Note: the PDK is modified. The flow below ran on ASAP7 with modified .lib files, in which the cells' delays, pin capacitances and power were randomly rescaled. The results are therefore not those of the original ASAP7. The other PDK files (.lef, .gds, wire RC) are unchanged.

==> src/rtl/union_reg_arbiter.sv <==
// Two-requester round-robin access to one packed-union register (full word or either half).
// Response is registered one cycle after accept; withdrawn requests and reserved modes set sticky ERROR.
module union_reg_arbiter #(
   parameter int WIDTH = 8
) (
   input  logic               clk,
   input  logic               rst,
   input  logic [1:0]         req_valid,
   output logic [1:0]         req_ready,
   input  logic [1:0]         req_we,
   input  logic [3:0]         req_mode,
   input  logic [2*WIDTH-1:0] req_wdata,
   output logic [1:0]         rsp_valid,
   output logic [WIDTH-1:0]   rsp_rdata,
   output logic               ERROR
);

   localparam int HW = WIDTH / 2;

   typedef struct packed {
      logic [HW-1:0] hi;
      logic [HW-1:0] lo;
   } half_t;

   typedef union packed {
      logic [WIDTH-1:0] raw;
      half_t            half;
   } store_t;

   store_t           store;
   store_t           store_nxt;
   logic             last_grant;
   logic [1:0]       pend;
   logic [WIDTH-1:0] rdata_nxt;
   logic             err_nxt;
   logic             idx;
   logic             we;
   logic [1:0]       mode;
   logic [WIDTH-1:0] wdata;

   // Contention goes to the requester that was not granted last; ready is held low in reset.
   always_comb begin
      req_ready = 2'b00;
      if (!rst) begin
         if (req_valid == 2'b11)
            req_ready = last_grant ? 2'b01 : 2'b10;
         else
            req_ready = req_valid;
      end
   end

   assign idx   = req_ready[1];
   assign we    = req_we[idx];
   assign mode  = idx ? req_mode[3:2] : req_mode[1:0];
   assign wdata = idx ? req_wdata[2*WIDTH-1:WIDTH] : req_wdata[WIDTH-1:0];

   always_comb begin
      store_nxt = store;
      rdata_nxt = rsp_rdata;
      err_nxt   = ERROR;
      for (int i = 0; i < 2; i++) begin
         if (pend[i] && !req_valid[i])
            err_nxt = 1'b1;
      end
      if (|req_ready) begin
         case (mode)
            2'b00: begin
               if (we)
                  store_nxt.raw = wdata;
               rdata_nxt = store_nxt.raw;
            end
            2'b01: begin
               if (we)
                  store_nxt.half.lo = wdata[HW-1:0];
               rdata_nxt = {{(WIDTH-HW){1'b0}}, store_nxt.half.lo};
            end
            2'b10: begin
               if (we)
                  store_nxt.half.hi = wdata[HW-1:0];
               rdata_nxt = {{(WIDTH-HW){1'b0}}, store_nxt.half.hi};
            end
            default: begin
               rdata_nxt = '0;
               err_nxt   = 1'b1;
            end
         endcase
      end
   end

   always_ff @(posedge clk or posedge rst) begin
      if (rst) begin
         store      <= '0;
         last_grant <= 1'b1;
         pend       <= 2'b00;
         rsp_valid  <= 2'b00;
         rsp_rdata  <= '0;
         ERROR      <= 1'b0;
      end else begin
         store     <= store_nxt;
         pend      <= req_valid & ~req_ready;
         rsp_valid <= req_ready;
         rsp_rdata <= rdata_nxt;
         ERROR     <= err_nxt;
         if (|req_ready)
            last_grant <= idx;
      end
   end

endmodule

==> config.mk <==
export PLATFORM = asap7
export DESIGN_NAME = union_reg_arbiter
export DESIGN_NICKNAME = d
export VERILOG_FILES = /design/src/rtl/union_reg_arbiter.sv
export SDC_FILE = /design/constraint.sdc
export NUM_CORES = 1
export LEC_CHECK = 0
export BC_NLDM_LIB_FILES = /design/modified/asap7sc7p5t_AO_RVT_FF_nldm_211120.lib /design/modified/asap7sc7p5t_INVBUF_RVT_FF_nldm_220122.lib /design/modified/asap7sc7p5t_OA_RVT_FF_nldm_211120.lib /design/modified/asap7sc7p5t_SIMPLE_RVT_FF_nldm_211120.lib /design/modified/asap7sc7p5t_SEQ_RVT_FF_nldm_220123.lib
export BUFFER_PORTS_ARGS = -buffer_cell BUFx2_ASAP7_75t_R
export CAP_MARGIN = 0
export CORE_MARGIN = 2
export CORE_UTILIZATION = 53
export CORNER = BC
export CTS_CLUSTER_DIAMETER = 50
export DETAILED_ROUTE_END_ITERATION = 10
export GPL_TIMING_DRIVEN = 0
export PLACE_DENSITY = 0.91
export SETUP_SLACK_MARGIN = 15.0
export SLEW_MARGIN = 25
export SYNTH_ARGS = -nofsm -noshare
export SYNTH_HDL_FRONTEND = slang
export SYNTH_SLANG_ARGS = --single-unit
==> constraint.sdc <==
# times in ps, capacitances in fF
create_clock -name clk -period 360 [get_ports clk]
set_input_delay 0 -clock clk [delete_from_list [all_inputs] [get_ports clk]]
set_output_delay 0 -clock clk [all_outputs]
set_load 5 [all_outputs]
==> asap7_excerpts/config.mk <==
# Excerpt of asap7/config.mk
# The design's config.mk overrides what is set with ?=.
export DONT_USE_CELLS          = *x1p*_ASAP7* *xp*_ASAP7*
export DONT_USE_CELLS          += SDF* ICG*
export IO_PLACER_H             ?= M4
export IO_PLACER_V             ?= M5
export MIN_ROUTING_LAYER       ?= M2
export MIN_CLK_ROUTING_LAYER   ?= M4
export MAX_ROUTING_LAYER       ?= M7
==> asap7_excerpts/tech.lef <==
# Excerpt of asap7/lef/asap7_tech_1x_201209.lef
LAYER M1
  TYPE ROUTING ;
  DIRECTION VERTICAL ;
  PITCH 0.036 ;
  WIDTH 0.018 ;
END M1
LAYER M2
  TYPE ROUTING ;
  DIRECTION HORIZONTAL ;
  WIDTH 0.018 ;
  PITCH 0.045 0.036 ;
END M2
LAYER M3
  TYPE ROUTING ;
  DIRECTION VERTICAL ;
  PITCH 0.036 ;
  WIDTH 0.018 ;
END M3
LAYER M4
  TYPE ROUTING ;
  DIRECTION HORIZONTAL ;
  PITCH 0.048 ;
  WIDTH 0.024 ;
END M4
LAYER M5
  TYPE ROUTING ;
  DIRECTION VERTICAL ;
  PITCH 0.048 ;
  WIDTH 0.024 ;
END M5
LAYER M6
  TYPE ROUTING ;
  DIRECTION HORIZONTAL ;
  PITCH 0.064 ;
  WIDTH 0.032 ;
END M6
LAYER M7
  TYPE ROUTING ;
  DIRECTION VERTICAL ;
  PITCH 0.064 ;
  WIDTH 0.032 ;
  TYPE ROUTING ;
  DIRECTION VERTICAL ;
END M7
# Excerpt of asap7/lef/asap7sc7p5t_28_R_1x_220121a.lef
SITE asap7sc7p5t
  CLASS CORE ;
  SIZE 0.054 BY 0.270 ;
END asap7sc7p5t
==> asap7_excerpts/setRC.tcl <==
# Excerpt of asap7/setRC.tcl
# Resistance in kohm and capacitance in fF, per um of wire. Final timing uses extracted values instead.
set_layer_rc -layer M2 -resistance 4.62311E-02 -capacitance 1.84542E-01
set_layer_rc -layer M3 -resistance 3.63251E-02 -capacitance 1.53955E-01
set_layer_rc -layer M4 -resistance 2.03083E-02 -capacitance 1.89434E-01
set_layer_rc -layer M5 -resistance 1.93005E-02 -capacitance 1.71593E-01
set_layer_rc -layer M6 -resistance 1.18619E-02 -capacitance 1.76146E-01
set_layer_rc -layer M7 -resistance 1.25311E-02 -capacitance 1.47030E-01
set_wire_rc -signal -resistance 3.23151E-02 -capacitance 1.73323E-01
set_wire_rc -clock -resistance 5.13971E-02 -capacitance 1.44549E-01
==> asap7_excerpts/modified/cells.lib <==
/* modified .lib (not the original values) */
/* An excerpt, not the whole library; the values are the modified ones that the flow read. Cells:
   for some kinds of gate, the type with the most instances after synthesis of the first run. Some
   cells of the worst setup path after layout of the first run are included. Some of that path's
   arcs have their delay table, with only the index points near the path's slews and loads. The
   other tables are samples, cut to their first index points. All files have the units and
   conditions of the first. Everything else is left out. */
/* /design/modified/asap7sc7p5t_AO_RVT_FF_nldm_211120.lib (modified) */
library (asap7sc7p5t_AO_RVT_FF_nldm_211120) {
  delay_model : table_lookup;
  capacitive_load_unit (1,ff);
  leakage_power_unit : "1pW";
  time_unit : "1ps";
  voltage_unit : "1V";
  nom_voltage : 0.77;
  lu_table_template (delay_template_7x7_x1) {
    variable_1 : input_net_transition;
    variable_2 : total_output_net_capacitance;
  }
  power_lut_template (power_template_7x7_x1) {
    variable_1 : input_transition_time;
    variable_2 : total_output_net_capacitance;
  }
  cell (AO211x2_ASAP7_75t_R) {
    area : 0.23328;
    pin (Y) {
      direction : output;
      function : "(A1 * A2) + (B) + (C)";
      timing () {
        related_pin : "A1";
        timing_sense : positive_unate;
        timing_type : combinational;
        cell_rise (delay_template_7x7_x1) {
          index_1 ("20, 40, 80");
          index_2 ("5.76, 11.52, 23.04");
          values ( \
            "31.8759, 39.9266, 55.2444", \
            "37.0362, 45.1117, 60.4122", \
            "44.4676, 52.6024, 68.0441" \
          );
        }
      }
    }
    pin (A1) {
      direction : input;
      capacitance : 1.16888;
      rise_capacitance : 1.15066;
      fall_capacitance : 1.16888;
    }
    pin (A2) {
      direction : input;
      capacitance : 1.10762;
      rise_capacitance : 1.0971;
      fall_capacitance : 1.10762;
    }
    pin (B) {
      direction : input;
      capacitance : 1.05743;
      rise_capacitance : 1.03951;
      fall_capacitance : 1.05743;
    }
    pin (C) {
      direction : input;
      capacitance : 1.10456;
      rise_capacitance : 1.10456;
      fall_capacitance : 1.10221;
    }
  }
  cell (AO21x1_ASAP7_75t_R) {
    area : 0.08748;
    leakage_power () {
      value : 92.6771;
    }
    pin (Y) {
      direction : output;
      function : "(A1 * A2) + (B)";
      internal_power () {
        related_pin : "B";
        when : "(!A1 * !A2)";
        rise_power (power_template_7x7_x1) {
          index_1 ("5, 10");
          index_2 ("0.72, 1.44, 2.88");
          values ( \
            "0.137019, 0.143465, 0.149056", \
            "0.13044, 0.135744, 0.14153" \
          );
        }
      }
    }
    pin (A1) {
      direction : input;
      capacitance : 0.725409;
      rise_capacitance : 0.725409;
      fall_capacitance : 0.715568;
    }
    pin (A2) {
      direction : input;
      capacitance : 0.741982;
      rise_capacitance : 0.741982;
      fall_capacitance : 0.741781;
    }
    pin (B) {
      direction : input;
      capacitance : 0.742322;
      rise_capacitance : 0.733377;
      fall_capacitance : 0.742322;
    }
  }
}
/* /design/modified/asap7sc7p5t_INVBUF_RVT_FF_nldm_220122.lib (modified) */
library (asap7sc7p5t_INVBUF_RVT_FF_nldm_211120) {
  lu_table_template (delay_template_7x7_x1) {
    variable_1 : input_net_transition;
    variable_2 : total_output_net_capacitance;
  }
  power_lut_template (power_template_7x7_x1) {
    variable_1 : input_transition_time;
    variable_2 : total_output_net_capacitance;
  }
  cell (BUFx12f_ASAP7_75t_R) {
    area : 0.26244;
    pin (Y) {
      direction : output;
      function : "A";
      timing () {
        related_pin : "A";
        timing_sense : positive_unate;
        timing_type : combinational;
        cell_fall (delay_template_7x7_x1) {
          index_1 ("10, 20, 40");
          index_2 ("5.76, 11.52");
          values ( \
            "14.8246, 16.6952", \
            "18.0452, 19.9302", \
            "22.71, 24.6916" \
          );
        }
      }
    }
    pin (A) {
      direction : input;
      capacitance : 2.36759;
      rise_capacitance : 2.36759;
      fall_capacitance : 2.36319;
    }
  }
  cell (BUFx2_ASAP7_75t_R) {
    area : 0.0729;
    leakage_power () {
      value : 144.384;
    }
    pin (Y) {
      direction : output;
      function : "A";
    }
    pin (A) {
      direction : input;
      capacitance : 0.525108;
      rise_capacitance : 0.525108;
      fall_capacitance : 0.524802;
    }
  }
  cell (INVx1_ASAP7_75t_R) {
    area : 0.04374;
    leakage_power () {
      value : 67.1894;
    }
    pin (Y) {
      direction : output;
      function : "!A";
      internal_power () {
        related_pin : "A";
        rise_power (power_template_7x7_x1) {
          index_1 ("5, 10");
          index_2 ("0.72, 1.44");
          values ( \
            "0.181092, 0.186508", \
            "0.174361, 0.17762" \
          );
        }
      }
    }
    pin (A) {
      direction : input;
      capacitance : 0.813622;
      rise_capacitance : 0.813577;
      fall_capacitance : 0.813622;
    }
  }
  cell (INVx4_ASAP7_75t_R) {
    area : 0.08748;
    pin (Y) {
      direction : output;
      function : "!A";
      timing () {
        related_pin : "A";
        timing_sense : negative_unate;
        timing_type : combinational;
        cell_fall (delay_template_7x7_x1) {
          index_1 ("20, 40, 80");
          index_2 ("2.88, 5.76");
          values ( \
            "8.69872, 12.1321", \
            "10.8842, 15.5224", \
            "13.466, 19.587" \
          );
        }
      }
    }
    pin (A) {
      direction : input;
      capacitance : 3.08603;
      rise_capacitance : 3.08603;
      fall_capacitance : 3.08164;
    }
  }
}
/* /design/modified/asap7sc7p5t_OA_RVT_FF_nldm_211120.lib (modified) */
library (asap7sc7p5t_OA_RVT_FF_nldm_211120) {
  lu_table_template (delay_template_7x7_x1) {
    variable_1 : input_net_transition;
    variable_2 : total_output_net_capacitance;
  }
  cell (OA22x2_ASAP7_75t_R) {
    area : 0.1458;
    leakage_power () {
      value : 218.56;
    }
    pin (Y) {
      direction : output;
      function : "(A1 * B1) + (A1 * B2) + (A2 * B1) + (A2 * B2)";
      timing () {
        related_pin : "A1";
        timing_sense : positive_unate;
        timing_type : combinational;
        cell_rise (delay_template_7x7_x1) {
          index_1 ("5, 10, 20");
          index_2 ("1.44, 2.88");
          values ( \
            "25.4892, 29.3355", \
            "27.5156, 31.4049", \
            "32.1597, 36.0009" \
          );
        }
      }
    }
    pin (A1) {
      direction : input;
      capacitance : 0.574165;
      rise_capacitance : 0.566979;
      fall_capacitance : 0.574165;
    }
    pin (A2) {
      direction : input;
      capacitance : 0.610616;
      rise_capacitance : 0.610331;
      fall_capacitance : 0.610616;
    }
    pin (B1) {
      direction : input;
      capacitance : 0.529411;
      rise_capacitance : 0.529411;
      fall_capacitance : 0.529087;
    }
    pin (B2) {
      direction : input;
      capacitance : 0.581114;
      rise_capacitance : 0.581114;
      fall_capacitance : 0.574924;
    }
  }
}
/* /design/modified/asap7sc7p5t_SIMPLE_RVT_FF_nldm_211120.lib (modified) */
library (asap7sc7p5t_SIMPLE_RVT_FF_nldm_250407) {
  lu_table_template (delay_template_7x7) {
    variable_1 : input_net_transition;
    variable_2 : total_output_net_capacitance;
  }
  cell (AND3x1_ASAP7_75t_R) {
    area : 0.08748;
    cell_leakage_power : 92.2097;
    leakage_power () {
      value : 92.2097;
    }
    pin (Y) {
      direction : output;
      function : "(A * B * C)";
      timing () {
        related_pin : "C";
        timing_sense : positive_unate;
        timing_type : combinational;
        cell_fall (delay_template_7x7) {
          index_1 ("5, 10");
          index_2 ("0.72, 1.44");
          values ( \
            "15.8759, 18.5914", \
            "18.2128, 20.9246" \
          );
        }
      }
    }
    pin (A) {
      direction : input;
      capacitance : 0.640256;
      rise_capacitance : 0.639374;
      fall_capacitance : 0.640256;
    }
    pin (B) {
      direction : input;
      capacitance : 0.600198;
      rise_capacitance : 0.600198;
      fall_capacitance : 0.58925;
    }
    pin (C) {
      direction : input;
      capacitance : 0.632509;
      rise_capacitance : 0.632509;
      fall_capacitance : 0.620808;
    }
  }
  cell (NAND2x1_ASAP7_75t_R) {
    area : 0.08748;
    cell_leakage_power : 77.4042;
    leakage_power () {
      value : 77.4042;
    }
    pin (Y) {
      direction : output;
      function : "(!A) + (!B)";
      timing () {
        related_pin : "A";
        timing_sense : negative_unate;
        timing_type : combinational;
        cell_rise (delay_template_7x7) {
          index_1 ("5, 10");
          index_2 ("0.72, 1.44, 2.88");
          values ( \
            "6.82435, 8.58634, 12.0114", \
            "8.2667, 10.0392, 13.4876" \
          );
        }
      }
    }
    pin (A) {
      direction : input;
      capacitance : 1.0574;
      rise_capacitance : 1.0574;
      fall_capacitance : 1.0244;
    }
    pin (B) {
      direction : input;
      capacitance : 1.05894;
      rise_capacitance : 1.05736;
      fall_capacitance : 1.05894;
    }
  }
  cell (NOR2x1_ASAP7_75t_R) {
    area : 0.08748;
    cell_leakage_power : 67.8919;
    leakage_power () {
      value : 67.8919;
    }
    pin (Y) {
      direction : output;
      function : "(!A * !B)";
    }
    pin (A) {
      direction : input;
      capacitance : 1.25286;
      rise_capacitance : 1.21066;
      fall_capacitance : 1.25286;
    }
    pin (B) {
      direction : input;
      capacitance : 1.26982;
      rise_capacitance : 1.26982;
      fall_capacitance : 1.26756;
    }
  }
  cell (NOR2x2_ASAP7_75t_R) {
    area : 0.1458;
    pin (Y) {
      direction : output;
      function : "(!A * !B)";
      timing () {
        related_pin : "B";
        timing_sense : negative_unate;
        timing_type : combinational;
        cell_rise (delay_template_7x7) {
          index_1 ("5, 10, 20");
          index_2 ("5.76, 11.52");
          values ( \
            "19.1228, 31.1603", \
            "21.5806, 33.6582", \
            "26.6294, 38.7688" \
          );
        }
      }
    }
    pin (A) {
      direction : input;
      capacitance : 2.42456;
      rise_capacitance : 2.3446;
      fall_capacitance : 2.42456;
    }
    pin (B) {
      direction : input;
      capacitance : 2.56057;
      rise_capacitance : 2.56057;
      fall_capacitance : 2.55571;
    }
  }
  cell (OR2x6_ASAP7_75t_R) {
    area : 0.17496;
    pin (Y) {
      direction : output;
      function : "(A) + (B)";
      timing () {
        related_pin : "A";
        timing_sense : positive_unate;
        timing_type : combinational;
        cell_fall (delay_template_7x7) {
          index_1 ("10, 20, 40");
          index_2 ("2.88, 5.76");
          values ( \
            "26.6446, 29.3881", \
            "30.8985, 33.6227", \
            "38.0742, 40.8736" \
          );
        }
      }
    }
    pin (A) {
      direction : input;
      capacitance : 1.21313;
      rise_capacitance : 1.21313;
      fall_capacitance : 1.21213;
    }
    pin (B) {
      direction : input;
      capacitance : 1.20795;
      rise_capacitance : 1.18087;
      fall_capacitance : 1.20795;
    }
  }
  cell (OR3x1_ASAP7_75t_R) {
    area : 0.08748;
    cell_leakage_power : 71.3506;
    leakage_power () {
      value : 71.3506;
    }
    pin (Y) {
      direction : output;
      function : "(A) + (B) + (C)";
    }
    pin (A) {
      direction : input;
      capacitance : 0.712528;
      rise_capacitance : 0.712528;
      fall_capacitance : 0.711189;
    }
    pin (B) {
      direction : input;
      capacitance : 0.668374;
      rise_capacitance : 0.655591;
      fall_capacitance : 0.668374;
    }
    pin (C) {
      direction : input;
      capacitance : 0.704432;
      rise_capacitance : 0.690148;
      fall_capacitance : 0.704432;
    }
  }
  cell (TIEHIx1_ASAP7_75t_R) {
    area : 0.04374;
    cell_leakage_power : 1.40105;
    leakage_power () {
      value : 1.40105;
    }
    pin (H) {
      direction : output;
      function : "1";
    }
  }
}
/* /design/modified/asap7sc7p5t_SEQ_RVT_FF_nldm_220123.lib (modified) */
library (asap7sc7p5t_SEQ_RVT_FF_nldm_220123) {
  lu_table_template (delay_template_7x7) {
    variable_1 : input_net_transition;
    variable_2 : total_output_net_capacitance;
  }
  power_lut_template (passive_power_template_7x1) {
    variable_1 : input_transition_time;
  }
  cell (DFFASRHQNx1_ASAP7_75t_R) {
    area : 0.37908;
    leakage_power () {
      value : 266.939;
    }
    pin (QN) {
      direction : output;
      function : "IQN";
      timing () {
        related_pin : "CLK";
        timing_sense : non_unate;
        timing_type : rising_edge;
        cell_fall (delay_template_7x7) {
          index_1 ("20, 40");
          index_2 ("2.88, 5.76");
          values ( \
            "75.6267, 89.8804", \
            "81.7503, 96.0156" \
          );
        }
      }
    }
    pin (CLK) {
      direction : input;
      capacitance : 0.538373;
      rise_capacitance : 0.538373;
      fall_capacitance : 0.538165;
      internal_power () {
        when : "(!D * !RESETN * !SETN * !QN)";
        rise_power (passive_power_template_7x1) {
          index_1 ("5, 10");
          values ( \
            "0.35457, 0.34944" \
          );
        }
      }
    }
    pin (D) {
      direction : input;
      capacitance : 0.667069;
      rise_capacitance : 0.667069;
      fall_capacitance : 0.663947;
    }
    pin (RESETN) {
      direction : input;
      capacitance : 0.859113;
      rise_capacitance : 0.859113;
      fall_capacitance : 0.856324;
    }
    pin (SETN) {
      direction : input;
      capacitance : 1.24597;
      rise_capacitance : 1.24346;
      fall_capacitance : 1.24597;
    }
    ff (IQN,IQNN) {
      clear : "!SETN";
      clocked_on : "CLK";
      next_state : "!D";
      preset : "!RESETN";
    }
  }
}
Results with the modified .lib:
# Word-level counts from Yosys, hierarchy flattened
# Index checks and enable logic that the tools add are counted.
# totals
reg_bits	22
output_inout_bits	13
n_memories	0
latchBits	0
ramBits	0
mem_bits_ro	0
# classes
div	0
bitwise	2
n_addsub	0
mul	0
shifts	0
order_cmp	1
n_eq_ne	3
n_mux	17
reduce_logical	11
# op_table
cell	count
case mux 8 bit (3 select lines)	1
two-way mux 8 bit	2
case mux 4 bit (2 select lines)	2
two-way mux 2 bit	4
two-way mux 4 bit	2
two-way mux 1 bit	6
equality test 2 bit, second input constant	2
AND reduction 2 bit	2
nonzero test 2 bit	2
OR reduction 3 bit	1
AND 2 bit	1
equality test 2 x 1 -> 1 bit, second input constant	1
logical AND 1 bit	2
logical NOT 1 bit	2
logical NOT 2 bit	1
< comparator 1 x 2 -> 1 bit, second input constant	1
NOT 2 bit	1
OR reduction 2 bit	1

# Logic depth before layout (Yosys ltp)
# Gate-level depths: netlist of the first run.
# depth
depth_word	8
mapped_depth	9

# Worst setup path before layout of the first run
# OpenSTA, ideal clock, no wires.
# synth_path
path_kind	register -> register
start	register last_grant
end	register rsp_rdata[3]
t_required_ps	338.2
arrival_time_ps	246.2
path_slack_ps	92.0
setup_time_ps	21.8
path_stages_with_launch	9
path_buffers	1
cell_sequence	DFFASRHQNx1 -> INVx1 -> AO211x2 -> INVx4 -> BUFx12f -> AND3x1 -> OR2x6 -> AND4x1 -> OR3x2
# synth_via
elab_chain_len	7
word_cells_on_any_way	15
classes_between	eq/ne: 2; mux: 11; reduce/logical: 2
# synth_rtl
item	line	text
start, declared	32	logic last_grant;
start signal, assigned	105	last_grant <= idx;
two-way mux 2 bit (*)	46	req_ready = last_grant ? 2'b01 : 2'b10;
two-way mux 2 bit (*)	45	if (req_valid == 2'b11)
two-way mux 2 bit (*)	44	if (!rst) begin
net req_ready[1]	9	output logic [1:0] req_ready,
two-way mux 1 bit (implied by the code) (2 in series)	53	assign we = req_we[idx];
two-way mux 4 bit, or another cell as far along	78	if (we)
case mux 8 bit (3 select lines)	66	case (mode)
end signal, assigned	102	rsp_rdata <= rdata_nxt;
end, declared	14	output logic [WIDTH-1:0] rsp_rdata,
# Mark *: on every way through the listed nets, which the timed path passes. The rest lies on a longest branch. The select of a mux whose other input is x is not followed.
# A chain may end at the register's enable or synchronous reset.

# Worst setup path in the final report of the first run
# layout_path
start	register last_grant
end	register store[5] (netlist bit)
# layout_via
elab_chain_len	7
word_cells_on_any_way	15
classes_between	eq/ne: 1; mux: 10; reduce/logical: 4
# layout_rtl
item	line	text
two-way mux 2 bit (*)	46	
two-way mux 2 bit (*)	45	
two-way mux 2 bit (*)	44	
two-way mux 1 bit (implied by the code) or two-way mux 2 bit (tied branches)	53, 54	
two-way mux 1 bit (implied by the code), or another cell as far along	53	
two-way mux 4 bit, or another cell as far along	78	
case mux 4 bit (2 select lines) or AND reduction 2 bit (tied branches)	n/a	
end signal, assigned	99	store <= store_nxt;
end, declared	30	store_t store;
# Mark *: on every way between the ends. The rest lies on a longest branch, timed or not. The select of a mux whose other input is x is not followed.

# Use of the excerpt's cells after synthesis of the first run
# synth_cells_by_type
cell	count	total_area_um2
INVx1	24	1.050
DFFASRHQNx1	22	8.340
AO21x1	13	1.137
NOR2x1	11	0.962
OR3x1	8	0.700
AND3x1	5	0.437
OA22x2	4	0.583
NAND2x1	4	0.350
BUFx2	2	0.146
BUFx12f	1	0.262
AO211x2	1	0.233
OR2x6	1	0.175
NOR2x2	1	0.146
INVx4	1	0.087
TIEHIx1	1	0.044
other types (14)	34	3.805
all cells	133	18.458

# Worst setup path after layout of the first run, arc by arc
# With extracted wires. A load is pins plus wire; the timer also models wire resistance, so a delay can differ from the table's value at that load.
# layout_launch
path_kind	register -> register
launch_clock_arrival_ps	37.2
# layout_path_arcs
cell	arc	edges	input_wire_delay_ps	input_transition_ps	fanout	output_load_fF	cell_delay_ps
DFFASRHQNx1	CLK -> QN	rise -> fall	0.0	28.5	4	3.87	83.0
INVx1	A -> Y	fall -> rise	0.3	48.5	1	1.25	18.8
AO211x2	A1 -> Y	rise -> rise	0.1	22.7	7	7.83	35.2
INVx4	A -> Y	rise -> fall	0.6	28.6	2	3.03	9.8
BUFx12f	A -> Y	fall -> fall	0.2	12.2	11	10.23	16.7
AND3x1	C -> Y	fall -> fall	0.5	10.0	1	1.23	20.1
OR2x6	A -> Y	fall -> fall	0.0	11.9	5	5.45	29.6
NOR2x2	B -> Y	fall -> rise	0.8	14.7	8	6.63	25.6
AO221x1	B1 -> Y	rise -> rise	0.5	46.4	1	1.02	26.8
# layout_capture
arrival_time_ps	306.0
t_required_ps	379.7
path_slack_ps	73.7

Results with the modified .lib:
==> results of run 1 <==
stage by stage:
stage               utilization [%]  hold slack (ps)  std cells  area [um2]
floorplan                         -             12.4        154        19.4
global placement               70.0             13.7        231        23.2
detailed placement             70.0             14.1        231        23.2
CTS                            74.0            0.429        249        24.5
global route                   74.2             2.17        250        24.5
finish                         74.2             3.69        250        24.5
cell usage after synthesis, drive strengths merged, types with 2 or more instances:
master	number
OAI21	2
OA22	4
INV	26
OR2	2
AND3	5
NAND2	5
AO32	5
DFFASRHQN	22
NOR2	12
OA21	3
BUF	5
AO221	4
OA211	4
AND2	4
AO21	13
OR3	10
AND4	4
registers in the layout, summed over array words and instances (netlist names):
name,cells
store,8
ERROR,1
last_grant,1
rsp_rdata,8
pend,2
rsp_valid,2
power by group:
part	switching (uW)	leakage [uW]	internal (uW)	total, uW
Combinational	61.4	0.0132	52.8	114
Clock	27.2	0.000217	13.6	40.8
Sequential	11.2	0.00347	106	118
layout by cell type (no fill, tap or decap), drive strengths merged:
| cell | n |
|---|---|
| DFFASRHQN | 22 |
| AND4 | 4 |
| AO32 | 5 |
| AO211 | 1 |
| OA211 | 4 |
| AND2 | 4 |
| OA22 | 4 |
| BUF | 59 |
| OR3 | 10 |
| AO221 | 4 |
| OAI22 | 1 |
| TIEHI | 22 |
| OA21 | 3 |
| OAI21 | 2 |
| OR2 | 2 |
| AND3 | 5 |
| NOR2 | 12 |
| NAND2 | 5 |
| AO21 | 13 |
| INV | 26 |
critical path, stage by stage, from the launching register on:
cell                     delay [ps]
DFFASRHQNx1_ASAP7_75t_R          83
INVx1_ASAP7_75t_R                19
AO211x2_ASAP7_75t_R              35
INVx4_ASAP7_75t_R                10
BUFx12f_ASAP7_75t_R              17
AND3x1_ASAP7_75t_R               20
OR2x6_ASAP7_75t_R                30
NOR2x2_ASAP7_75t_R               26
AO221x1_ASAP7_75t_R              27
logic make-up (layout without fill, tap and decap cells):
logic type,after synthesis,count (layout)
AND/OR/NAND/NOR,42,42
AO/OA/AOI/OAI,37,37
buffers and inverters,31,85
flip-flops,22,22
other,1,22
final cells by class:
cell class              instances  area share, %
flip-flops and latches         22           34.0
multi-input cells              79           33.6
repair buffers                 51           15.2
well taps                      42           4.99
inverters                      26           4.87
tie cells                      22           3.92
plain buffers                   5           2.61
clock buffers                   3          0.891
final timing paths:
path                            cells after the start  slack (ps)         end
worst min-delay path                                5           4  last_grant
worst min register to register                      2          68    store[0]
min in group asynchronous                           3          11    store[7]
max in group asynchronous                           3         260  last_grant
worst max-delay path                                8          74    store[5]
worst max register to register                      8          74    store[5]
metal layers:
layer	routed length [um]	part of all wire, %
M5	29	6.8
M3	211	50
M2	145	34
M4	39	9.2
M7	0	0
M6	0	0
what timing repair did:
| action | 4_1_cts | 5_1_grt |
|---|---|---|
| endpoints found under the hold margin | 13 | 1 |
| resized for setup | 0 | 0 |
| hold buffers | 15 | 1 |
==> parameters.txt, run 1 <==
Parameter                              Value

Run status
  Status    complete, no violations

Global routing
  Most congested layer reported by global routing    M3
  Largest net degree at the start of global routing    26
  M3 Resource Use GR    10.9%
  M2 GRT Util    10.7%
  Global Route Usage Sum    5.28%
  GR Layer Usage M4    1.72%
  Aggregate global routing overflow    0
  Number of global-route vias before repair    1,437
  First-pass GRT wire length    682 um

Drt
  First-pass iteration count of the detailed router    4
  Average wire per cell in the routed design    1.70 um
  Routed WL    425 um
  Mean number of vias per cell    6.04
  Total number of vias    1,511
  DRC marker count from the first detailed-route iteration    46
  Final antenna-violating net count    0
  DR DRC count    0

Pwr
  Cell area power density    11,100 mW/mm2
  Power, Total    273 uW
  Static power due to leakage    0.0169 uW
  Maximum resistive drop on vdd    0.00738 V

Clock network
  Setup Buffers After CTS    0
  Total clock buffers created by CTS    3
  Clock edge transition at the registers on the reported setup and hold paths    28 ps
  CTS max path bufs    2
  CTS tree    built
  H-tree depth    1
  Clock Sinks    22
  Root Buffer    BUFx2_ASAP7_75t_R
  Latest clock arrival within the worst-skew pair    37 ps

Layout
  Area of the multi-input gates    8.24 um2
  Sequential Area    8.34 um2
  Number of fill cells in the layout    177
  Area overhead of the layout relative to synthesis    32.9%
  ANT cells    0
  Net count reported at finish    236
  Ratio of cells with drive above 1 in the final layout    39.9%

Timing
  Final Setup Violations    0
  Final TNS setup    0 ps
  Max_slew headroom    39.9%
  Tmin final    286 ps
  Slew at the pin closest to its max-slew limit    192 ps
  Max Slew Vio Count    0
  Setup Skew    2.79 ps
  Number of hold violations in the final report    0
  RSZ-0062 raised after global routing    false
  Highest clock rate    3490 MHz
  Final period util    79.5%
  Final setup margin    73.7 ps

Logic synthesis
  Flip-flop and latch count after synthesis    22
  Total standard cell area after synthesis    18.5 um2
  Largest family of logic cells by synthesized area    compound AO/OA/AOI/OAI gates
  Sequential fraction of the synthesis area    45.2%
  Top post-synthesis cells by area    DFFASRHQNx1_ASAP7_75t_R (45%), AO21x1_ASAP7_75t_R (6.2%), INVx1_ASAP7_75t_R (5.7%)
  Average cell area after synthesis    0.139 um2
  Complex-gate fraction of the synthesized area    23.1%
  Cell type with the highest aggregate area in the netlist    DFFASRHQNx1_ASAP7_75t_R
  Fraction of registers with async set/reset    100%
  Fraction of synthesized cell area taken by the top area cell type    45.2%
  Share of the synthesized netlist area taken by xor and xnor gates    0%
  Cell variety after synth    29
  Yosys synthesis warning count    1
  Number of instances in the synthesized netlist    133
  Simple logic cell fraction of the synthesized area    21.5%
  Arithmetic-cell share of the synthesized area counting full adders, half adders and majority gates    0%
  Main synth FF type    DFFASRHQNx1_ASAP7_75t_R

Hold path
  Kind of path behind the tightest hold check    in -> reg
  Startpoint of the worst hold path    req_valid[0]

Floorplanning
  Width of the chip    9.90 um
  Total I/O pin count    39
  Die extent in y    9.90 um
  Total core area    33.1 um2
  Full die area    98.0 um2
  Starting utilization of the core area    55.8%
  Number of placement rows    21

Placement
  Count of buffers inserted at the top-level ports    35
  Placer's final routability congestion estimate    0.493
  Final HPWL DP    341 um
  Placement-stage worst setup slack    82.2 ps

Critical path
  Required time reported for the critical path endpoint    380 ps
  Beginning of the worst register-to-register path    last_grant
  Type of element launching the critical path    register
  Worst setup path category    reg -> reg
  Critical path arrival    306 ps
  Critical path peak fanout    11
  CP Capture Type    register
  Critical path origin    last_grant

Run
  Max cap viols    0
Note: power is estimated with default switching activity, not from simulation.
==> inputs of run 2 (changes only) <==
CORE_UTILIZATION = 48   (was 53)
PLACE_DENSITY = 0.87   (was 0.91)
clock period = 243 ps   (was 360 ps; I/O delays follow)
Results with the modified .lib:
==> parameters.txt, run 2 (synthesis results as in run 1) <==
Parameter                              Value

Global routing
  Largest net degree at the start of global routing    26 (unchanged)
  Number of global-route vias before repair    1,452 (+1.0%)
  First-pass GRT wire length    660 um (-3.2%)
  Aggregate global routing overflow    0 (unchanged)
  Global Route Usage Sum    4.98% (-0.30 points)

Critical path
  Worst setup path category    reg -> reg
  Critical path peak fanout    5 (-6)
  Number of cells on the worst reg-to-reg path    8 (unchanged)
  Type of element launching the critical path    register
  Critical-path cell with the highest stage delay    DFFASRHQNx1_ASAP7_75t_R
  Largest stage delay, worst path    70 ps (-13 ps)
  Critical path, cell by cell    INVx1 -> AO211x2 -> INVx4 -> BUFx12f -> AND3x1 -> OR2x6 -> AND4x1 -> AO221x1
  Critical path arrival    282 ps (-24 ps)
  CP Capture Type    register
  Required time reported for the critical path endpoint    262 ps (-117 ps)

Timing
  Setup Skew    3.19 ps (+0.393 ps)
  Highest clock rate    3810 MHz (+8.9%)
  Final TNS setup    -172 ps (-172 ps)
  RSZ-0062 raised after global routing    true
  Max Slew Vio Count    0 (unchanged)
  Number of hold violations in the final report    0 (unchanged)
  Final setup margin    -19.8 ps (-93.5 ps)
  Max_slew headroom    40.9% (+0.97 points)
  Tmin final    263 ps (-23.5 ps)
  Final period util    108% (+29 points)
  Final Setup Violations    13 (+13)
  Slew at the pin closest to its max-slew limit    189 ps (-3.10 ps)

Pwr
  Cell area power density    16,200 mW/mm2 (+46%)
  Static power due to leakage    0.0180 uW (+6.8%)
  Share of power burned in combinational logic    43.0% (+1.1 points)
  Clock network power share    14.5% (-0.5 points)
  Net Switching    146 uW (+47%)
  Sw frac    35.9% (-0.70 points)
  Sequential fraction of design power    42.5% (-0.6 points)
  Maximum resistive drop on vdd    0.00483 V (-35%)
  Pint    261 uW (+51%)

Layout
  Net count reported at finish    242 (+2.5%)
  Number of fill cells in the layout    185 (+4.5%)
  Leading cell type in the layout, fill and taps excluded    BUFx2_ASAP7_75t_R
  Final core occ    69.5% (-4.7 points)
  Area overhead of the layout relative to synthesis    36.5%
  Post-route cell area    25.2 um2 (+2.7%)
  ANT cells    0 (unchanged)
  Ratio of cells with drive above 1 in the final layout    41.6% (+1.7 points)
  Regs by FF count    rsp_rdata: 8 flops, store: 8 flops
  Most frequent cells in the layout    BUFx2_ASAP7_75t_R (55), INVx1_ASAP7_75t_R (24), DFFASRHQNx1_ASAP7_75t_R (22), TIEHIx1_ASAP7_75t_R (22), AO21x1_ASAP7_75t_R (13)

Drt
  Final antenna-violating net count    0 (unchanged)
  Routed WL    419 um (-1.4%)
  DRC marker count from the first detailed-route iteration    26 (-43%)
  Total number of vias    1,541 (+2.0%)
  First-pass iteration count of the detailed router    2 (-2)
  DR DRC count    0 (unchanged)
  Mean number of vias per cell    5.97 (-1.2%)
  Average wire per cell in the routed design    1.62 um (-4.5%)

Clock network
  CTS max path bufs    2 (unchanged)
  Clock Sinks    22 (unchanged)
  CTS tree    built
  Clock edge transition at the registers on the reported setup and hold paths    28 ps (about the same)
  H-tree depth    1 (unchanged)
  Total clock buffers created by CTS    3 (unchanged)
  Number of gates resized after CTS    0 (unchanged)
  Latest clock arrival within the worst-skew pair    37 ps (about the same)
  Root Buffer    BUFx2_ASAP7_75t_R

Run status
  Violated checks    setup timing
  Status    finished with violations

Floorplanning
  Number of placement rows    22 (+4.8%)
  Die extent in y    10.2 um (+3.0%)
  Width of the chip    10.2 um (+3.0%)
  Total I/O pin count    39 (unchanged)
  Total core area    36.2 um2 (+9.6%)
  Starting utilization of the core area    50.9% (-4.9 points)
  Full die area    104 um2 (+6.2%)

Placement
  Total placed instance area    23.2 um2 (+0.25%)
  Final HPWL DP    329 um (-3.4%)
  Count of buffers inserted at the top-level ports    35 (unchanged)
  Placer's final routability congestion estimate    0.522 (+5.9%)

Hold path
  Kind of path behind the tightest hold check    in -> reg
  Worst Hold Path Cells    4 (-1)

Run
  Max cap viols    0 (unchanged)
run 2: worst max-delay path, delay by kind of cell, from the launching register on:
kind / cells / cell delay, ps
simple gates: 3 / 93
buf+inv: 3 / 36
flops: 1 / 70
compound gates: 2 / 43
run 2: what timing repair did:
| action | 4_1_cts | 5_1_grt |
|---|---|---|
| hold buffers | 15 | 0 |
| setup buffers | 6 | 1 |
| setup endpoints to repair | 17 | 17 |
| endpoints found under the hold margin | 13 | 0 |
| pin swaps | 6 | 7 |
run 2: final timing paths:
| path | start | endpoint | slack [ps] |
|---|---|---|---|
| max | last_grant | store[7] | -20 |
| min | req_valid[1] | pend[1] | 1 |
| max reg2reg | last_grant | store[7] | -20 |
| min reg2reg | store[0] | store[0] | 68 |
| max in group asynchronous | rst | last_grant | 142 |
| min in group asynchronous | rst | pend[0] | 12 |
run 2: layout make-up:
class	count	area, um2	share of cell area, %
sequential	22	8.34	33.1
multi-input combinational	79	8.24	32.7
timing repair buffer	57	4.32	17.1
tap	44	1.28	5.09
inverter	26	1.20	4.75
tie	22	0.962	3.82
buffer	5	0.642	2.55
clock buffer	3	0.219	0.868
run 2: metal layers:
metal,up-vias,global-route usage [%],wire length [um]
M7,-,0,0
M6,0,0,0
M5,0,2.50,32
M4,27,1.95,51
M3,111,9.83,198
M2,808,10.1,137
M1,595,-,-
run 2: power groups by stage:
stage	registers [uW]	clock network, uW	logic, uW
after floorplan	176	0	125
after global placement	177	0	158
after detailed placement	178	0	159
after CTS	173	60.8	174
after global routing	175	63.5	182
final	173	59.1	175
run 2: stage by stage:
stage | setup WS, ps | hold WS [ps] | power, uW | cells
3_3_place_gp | -31.4 | 13.7 | 335 | 233
4_1_cts | -16.4 | 0.0126 | 408 | 257
6_report | -19.8 | 1.15 | 407 | 258
3_5_place_dp | -35.2 | 13.9 | 337 | 233
5_1_grt | -24.6 | 0.279 | 421 | 258
2_1_floorplan | -23.6 | 12.4 | 301 | 154
